--- config.mk ---
export PLATFORM = ihp-sg13g2
export DESIGN_NAME = priority_arbiter_rr_flat
export DESIGN_NICKNAME = d
export VERILOG_FILES = /design/src/rtl/priority_arbiter_rr_pkg.sv /design/src/rtl/priority_arbiter_rr_if.sv /design/src/rtl/priority_encoder_n.sv /design/src/rtl/priority_arbiter_rr.sv /design/src/flat_wrapper.sv
export SDC_FILE = /design/constraint.sdc
export NUM_CORES = 1
export LEC_CHECK = 0
export BUFFER_PORTS_ARGS = -buffer_cell sg13g2_buf_4
export CAP_MARGIN = 30
export CORE_MARGIN = 35
export CORE_UTILIZATION = 46
export CTS_CLUSTER_SIZE = 8
export DETAILED_ROUTE_END_ITERATION = 8
export GPL_TIMING_DRIVEN = 0
export PLACE_DENSITY = 0.65
export SYNTH_ARGS = -nofsm -noshare
export SYNTH_HDL_FRONTEND = slang
export SYNTH_HIERARCHICAL = 1
export SYNTH_SLANG_ARGS = --single-unit
--- constraint.sdc ---
create_clock -name clk -period 2.85 [get_ports clk]
set_input_delay 0.4275 -clock clk [delete_from_list [all_inputs] [get_ports clk]]
set_output_delay 0.4275 -clock clk [all_outputs]
set_load 0.02 [all_outputs]
--- src/rtl/priority_arbiter_rr_pkg.sv ---
// Shared constants for the priority / round-robin arbiter: FSM state
// encoding and the run-time arbitration mode values.
package arb_pkg;

    typedef logic state_t;

    localparam state_t IDLE  = 1'b0;
    localparam state_t GRANT = 1'b1;

    localparam logic MODE_FIXED = 1'b0;
    localparam logic MODE_RR    = 1'b1;

endpackage : arb_pkg

--- src/rtl/priority_arbiter_rr_if.sv ---
// Request/grant bundle between the request sources (master) and the
// arbiter (slave). Grant outputs are registered inside the arbiter.
interface priority_arbiter_rr_if #(
    parameter int N = 8,
    parameter int W = $clog2(N)
);
    logic [N-1:0] req;
    logic         mode;
    logic [N-1:0] gnt;
    logic [W-1:0] gnt_idx;
    logic         gnt_valid;

    modport master (
        output req,
        output mode,
        input  gnt,
        input  gnt_idx,
        input  gnt_valid
    );

    modport slave (
        input  req,
        input  mode,
        output gnt,
        output gnt_idx,
        output gnt_valid
    );
endinterface : priority_arbiter_rr_if

--- src/rtl/priority_encoder_n.sv ---
// Generalised N-input priority encoder: descending search starting at
// `start`, wrapping from 0 back to N-1. start = N-1 gives plain MSB
// priority. The wrap is an explicit modulo-N so non power-of-two N works.
module priority_encoder_n #(
    parameter int N = 8,
    parameter int W = $clog2(N)
) (
    input  logic [N-1:0] req,
    input  logic [W-1:0] start,
    output logic [W-1:0] idx,
    output logic         found
);

    // First set bit met while walking down from start, with wrap.
    always_comb begin
        // NOTE: every output gets a default before the loop so no path
        // leaves it unassigned, which would otherwise infer a latch.
        idx   = '0;
        found = 1'b0;
        for (int i = 0; i < N; i++) begin
            logic [W-1:0] cand;
            cand = W'((int'(start) + N - i) % N);
            if (!found && req[cand]) begin
                found = 1'b1;
                idx   = cand;
            end
        end
    end

endmodule : priority_encoder_n

--- src/rtl/priority_arbiter_rr.sv ---
// Registered N-requester arbiter. A grant is held until its requester
// drops its request; every release forces one IDLE cycle before the
// next grant. Round-robin mode starts the search just below the most
// recently released requester.
module priority_arbiter_rr
    import arb_pkg::*;
#(
    parameter int N = 8,
    parameter int W = $clog2(N)
) (
    input  logic                    clk,
    input  logic                    rst,
    priority_arbiter_rr_if.slave    bus
);

    localparam logic [W-1:0] PTR_MAX = W'(N - 1);
    localparam logic [N-1:0] ONE_HOT_LSB = {{(N-1){1'b0}}, 1'b1};

    state_t       state, state_d;
    logic [W-1:0] ptr, ptr_d;
    logic [N-1:0] gnt_q, gnt_d;
    logic [W-1:0] idx_q, idx_d;
    logic         valid_q, valid_d;

    logic [W-1:0] start;
    logic [W-1:0] enc_idx;
    logic         enc_found;
    logic         release_now;

    // Fixed mode always searches from the top; round-robin from ptr.
    assign start       = (bus.mode == MODE_RR) ? ptr : PTR_MAX;
    assign release_now = !bus.req[idx_q];

    priority_encoder_n #(.N(N), .W(W)) u_enc (
        .req   (bus.req),
        .start (start),
        .idx   (enc_idx),
        .found (enc_found)
    );

    // State register.
    always_ff @(posedge clk) begin
        // NOTE: sequential state uses non-blocking assignments so every
        // register samples pre-edge values regardless of process order.
        if (rst) begin
            state <= IDLE;
        end else begin
            state <= state_d;
        end
    end

    // Next-state: grant on any request, release when holder drops.
    always_comb begin
        state_d = state;
        case (state)
            IDLE:    if (enc_found)   state_d = GRANT;
            GRANT:   if (release_now) state_d = IDLE;
            default: state_d = IDLE;
        endcase
    end

    // Output/datapath next values: latch winner in IDLE, clear and
    // rotate ptr on release, otherwise hold.
    always_comb begin
        gnt_d   = gnt_q;
        idx_d   = idx_q;
        valid_d = valid_q;
        ptr_d   = ptr;
        case (state)
            IDLE: begin
                if (enc_found) begin
                    gnt_d   = ONE_HOT_LSB << enc_idx;
                    idx_d   = enc_idx;
                    valid_d = 1'b1;
                end
            end
            GRANT: begin
                if (release_now) begin
                    gnt_d   = '0;
                    valid_d = 1'b0;
                    ptr_d   = (idx_q == '0) ? PTR_MAX : idx_q - 1'b1;
                end
            end
            default: begin
                gnt_d   = '0;
                valid_d = 1'b0;
            end
        endcase
    end

    // Registered grant outputs and round-robin pointer.
    always_ff @(posedge clk) begin
        if (rst) begin
            gnt_q   <= '0;
            idx_q   <= '0;
            valid_q <= 1'b0;
            ptr     <= PTR_MAX;
        end else begin
            gnt_q   <= gnt_d;
            idx_q   <= idx_d;
            valid_q <= valid_d;
            ptr     <= ptr_d;
        end
    end

    assign bus.gnt       = gnt_q;
    assign bus.gnt_idx   = idx_q;
    assign bus.gnt_valid = valid_q;

endmodule : priority_arbiter_rr

--- src/flat_wrapper.sv ---
// flat-port wrapper written by rule: the top's interface ports become plain ports
module priority_arbiter_rr_flat import arb_pkg::*;
#(
    parameter int N = 8,
    parameter int W = $clog2(N)
)
  (clk, rst, bus_req, bus_mode, bus_gnt, bus_gnt_idx, bus_gnt_valid);
  priority_arbiter_rr_if #(.N(N), .W(W)) bus_i ();
  input  logic clk;
  input  logic rst;
  input wire logic [$bits(bus_i.req)-1:0] bus_req;
  input wire logic [$bits(bus_i.mode)-1:0] bus_mode;
  output wire logic [$bits(bus_i.gnt)-1:0] bus_gnt;
  output wire logic [$bits(bus_i.gnt_idx)-1:0] bus_gnt_idx;
  output wire logic [$bits(bus_i.gnt_valid)-1:0] bus_gnt_valid;
  assign bus_i.req = bus_req;
  assign bus_i.mode = bus_mode;
  assign bus_gnt = bus_i.gnt;
  assign bus_gnt_idx = bus_i.gnt_idx;
  assign bus_gnt_valid = bus_i.gnt_valid;
  priority_arbiter_rr #(.N(N), .W(W)) u_core (.clk(clk), .rst(rst), .bus(bus_i));
endmodule
==> flow_summary.ini <==
[setup_path]
r2r_slack_ps = 390
r2r_end = u_core/bus.gnt[6]$_SDFFE_PP0P_
cp-end-kind = flop
startpoint_type = primary input
cp.required_ps = 2910
crit_end = u_core/bus.gnt[6]$_SDFFE_PP0P_
critPathMaxFanout = 8
rr_startpoint = u_core/ptr[1]$_SDFFE_PP1P_
cp.arrival_ps = 2610
critPathKind = in -> reg
startpoint = bus_mode
worstRegToRegCells = 16

[finish]
final_util_pct = 58.3
layout.cells.non_filler = 245
fillers = 334
drive_above_1_share_pct = 22.9
num-nets-final = 258
area_delta_synth_final_pct = 19.7
antennaDiodeCount = 0

[sta]
max_slew_margin_pct = 89.5
timing.fmax_ghz = 0.392
finalSetupViolations = 0
worst_slack_ps = 296
period_share_pct = 89.6
grt_setup_unrepaired = false
slew_violations = 0
drv_fanout = 0
worst_slew_pin_slew_ps = 263
finalCriticalPeriod_ps = 2550
hold_viol = 0
fin_worst_skew_ps = 3.60

[placement]
dp_hpwl_um = 5160
portBuffers = 22
routabilityCongestion = 0.495
placed_cells = 240
dp_slack_ps = -139

[min_path]
hp-class = reg -> reg

[floorplanning]
fp.dieW_um = 150
dieArea_um2 = 22500
die_h_um = 150
row_count = 20
tapCellCount = 0
io_pins = 23
coreArea_um2 = 6020
initial_core_util_pct = 48.7

[clocking]
clk_pin_slew_worst_paths_ps = 40
ctsHoldBuffers = 0
clkSinkCount = 16
cts_setup_buffers = 0
numCtsBuffers = 5
clock_latency_ps = 190
root_buffer = buf_4
clock_path_buffers = 2
cts_tree = done
cts-htree-levels = 2

[drt]
dr.first_iter.drc_count = 106
drt_pre_antenna_iters = 4
routedWlPerCell_um = 25.3
wirelength_um = 6190
drc = 0
vias_per_cell = 6.13
num_vias = 1502
ant_nets = 0

[logic_synthesis]
syn-mean-instance-area_um2 = 15.1
synth_top_area_share_pct = 26.7
synth_area_um2 = 2930
synth_seq_cells = 16
yosys_warnings = 5
synthDistinctLibCells = 38
yosysTopAreaCell = dfrbpq_1
synthTopCellsByArea = dfrbpq_1, mux4_1, mux2_2
synthTopCellsByCount = nand2_1, dfrbpq_1, mux2_2
synth-main-ff-cell = dfrbpq_1
synth_most_common_cell = nand2_1
yosysSeqAreaShare_pct = 26.7
syn-instance-count = 194

[grt]
grt_pass1_vias = 1537
grt_use_total_pct = 3.74
grt_pass1_wl_um = 9660
antenna_found_initial = 0
grt_overflow = 0
grt_max_degree = 9

[pwr]
ir_worst_vdd_uv = 2290
power.static_leakage_nw = 179
power_density_nw_per_um2 = 204

[outcome]
status = finished clean

[flow_run]
drv_cap = 0
==> metal layers <==
metal / track usage [%] / wire length, um / vias to the layer above
Metal2: 9.17 / 3210 / 657
Metal4: 0 / 171 / 0
Metal5: 0 / 0 / -
Metal3: 6.13 / 2810 / 42
Metal1: - / - / 803
==> sequential cells by signal, summed over array words and instances (netlist names) <==
register	count
u_core/bus.gnt_valid	1
u_core/bus.gnt_idx	3
u_core/ptr	3
u_core/state	1
u_core/bus.gnt	8
==> logic make-up after synthesis <==
family                    count (synthesis)  synth area share [%]
AOI/OAI and AO/OA                        37                  13.4
xor gates and xnor gates                  5                  2.48
buffers and inverters                    19                  8.29
DFF                                      16                  26.7
muxes                                    23                  20.4
other                                     1                 0.248
and+or+nand+nor                          93                  28.4
==> how the worst min path moves through the flow <==
stage                                 startpoint                           endpoint  depth (start not counted)  slack (ps)
2_1_floorplan            u_core/state$_SDFF_PP0_            u_core/state$_SDFF_PP0_                          2         290
3_3_place_gp   u_core/bus.gnt_valid$_SDFFE_PP0P_  u_core/bus.gnt_valid$_SDFFE_PP0P_                          2         280
3_5_place_dp      u_core/bus.gnt[7]$_SDFFE_PP0P_     u_core/bus.gnt[7]$_SDFFE_PP0P_                          2         290
4_1_cts           u_core/bus.gnt[7]$_SDFFE_PP0P_     u_core/bus.gnt[7]$_SDFFE_PP0P_                          2         300
5_1_grt           u_core/bus.gnt[3]$_SDFFE_PP0P_     u_core/bus.gnt[3]$_SDFFE_PP0P_                          2         310
6_report          u_core/bus.gnt[0]$_SDFFE_PP0P_     u_core/bus.gnt[0]$_SDFFE_PP0P_                          2         290
==> critical path: stages <==
cell and delay [ps]:
buf_4 70, nand2b_1 120, buf_16 120, buf_8 70
buf_2 140, buf_8 110, buf_1 150, and2_1 120
a22oi_1 120, nand4_1 140, or4_1 220, o21ai_1 150
nor4_1 80, nor4_2 270, nor2b_1 180, nand2_1 80
o21ai_1 50
==> repair_timing <==
| action | CTS | global route |
|---|---|---|
| resized for setup | 0 | 2 |
| endpoints found under the hold margin | 0 | 0 |
| endpoints found under the setup margin | 0 | 9 |
==> power by group <==
part           switching, W  internal (W)  total, W
combinational      0.000126      0.000126  0.000252
sequential        0.0000152      0.000331  0.000346
clock             0.0000522     0.0000642  0.000117
total              0.000193      0.000522  0.000715
==> area by class of cell <==
| cell class | count | area, um2 | share of cell area [%] |
|---|---|---|---|
| clock buffer | 5 | 72.6 | 2.07 |
| sequential | 16 | 784 | 22.3 |
| inverter | 9 | 50.8 | 1.45 |
| tie | 16 | 116 | 3.31 |
| buffer | 10 | 192 | 5.48 |
| timing repair buffer | 31 | 386 | 11.0 |
| multi-input combinational | 158 | 1910 | 54.4 |
==> stage by stage <==
step	setup TNS, ps	hold slack (ps)	power, W	area (um2)
2_1_floorplan	0	287	0.000524	3040
3_3_place_gp	0	280	0.000591	3360
3_5_place_dp	-448	288	0.000601	3430
4_1_cts	0	299	0.000719	3500
5_1_grt	0	308	0.000751	3510
6_report	0	294	0.000715	3510
==> layout by cell type (no fill, tap or decap), types with 10 or more instances in the layout <==
cell / n
nor2_1: 11
dfrbpq_1: 16
nand2_1: 31
mux2_2: 12
buf_1: 10
buf_4: 29
tiehi: 16
nand3_1: 11
o21ai_1: 11
No activity file was read; power rests on OpenSTA's default activity.
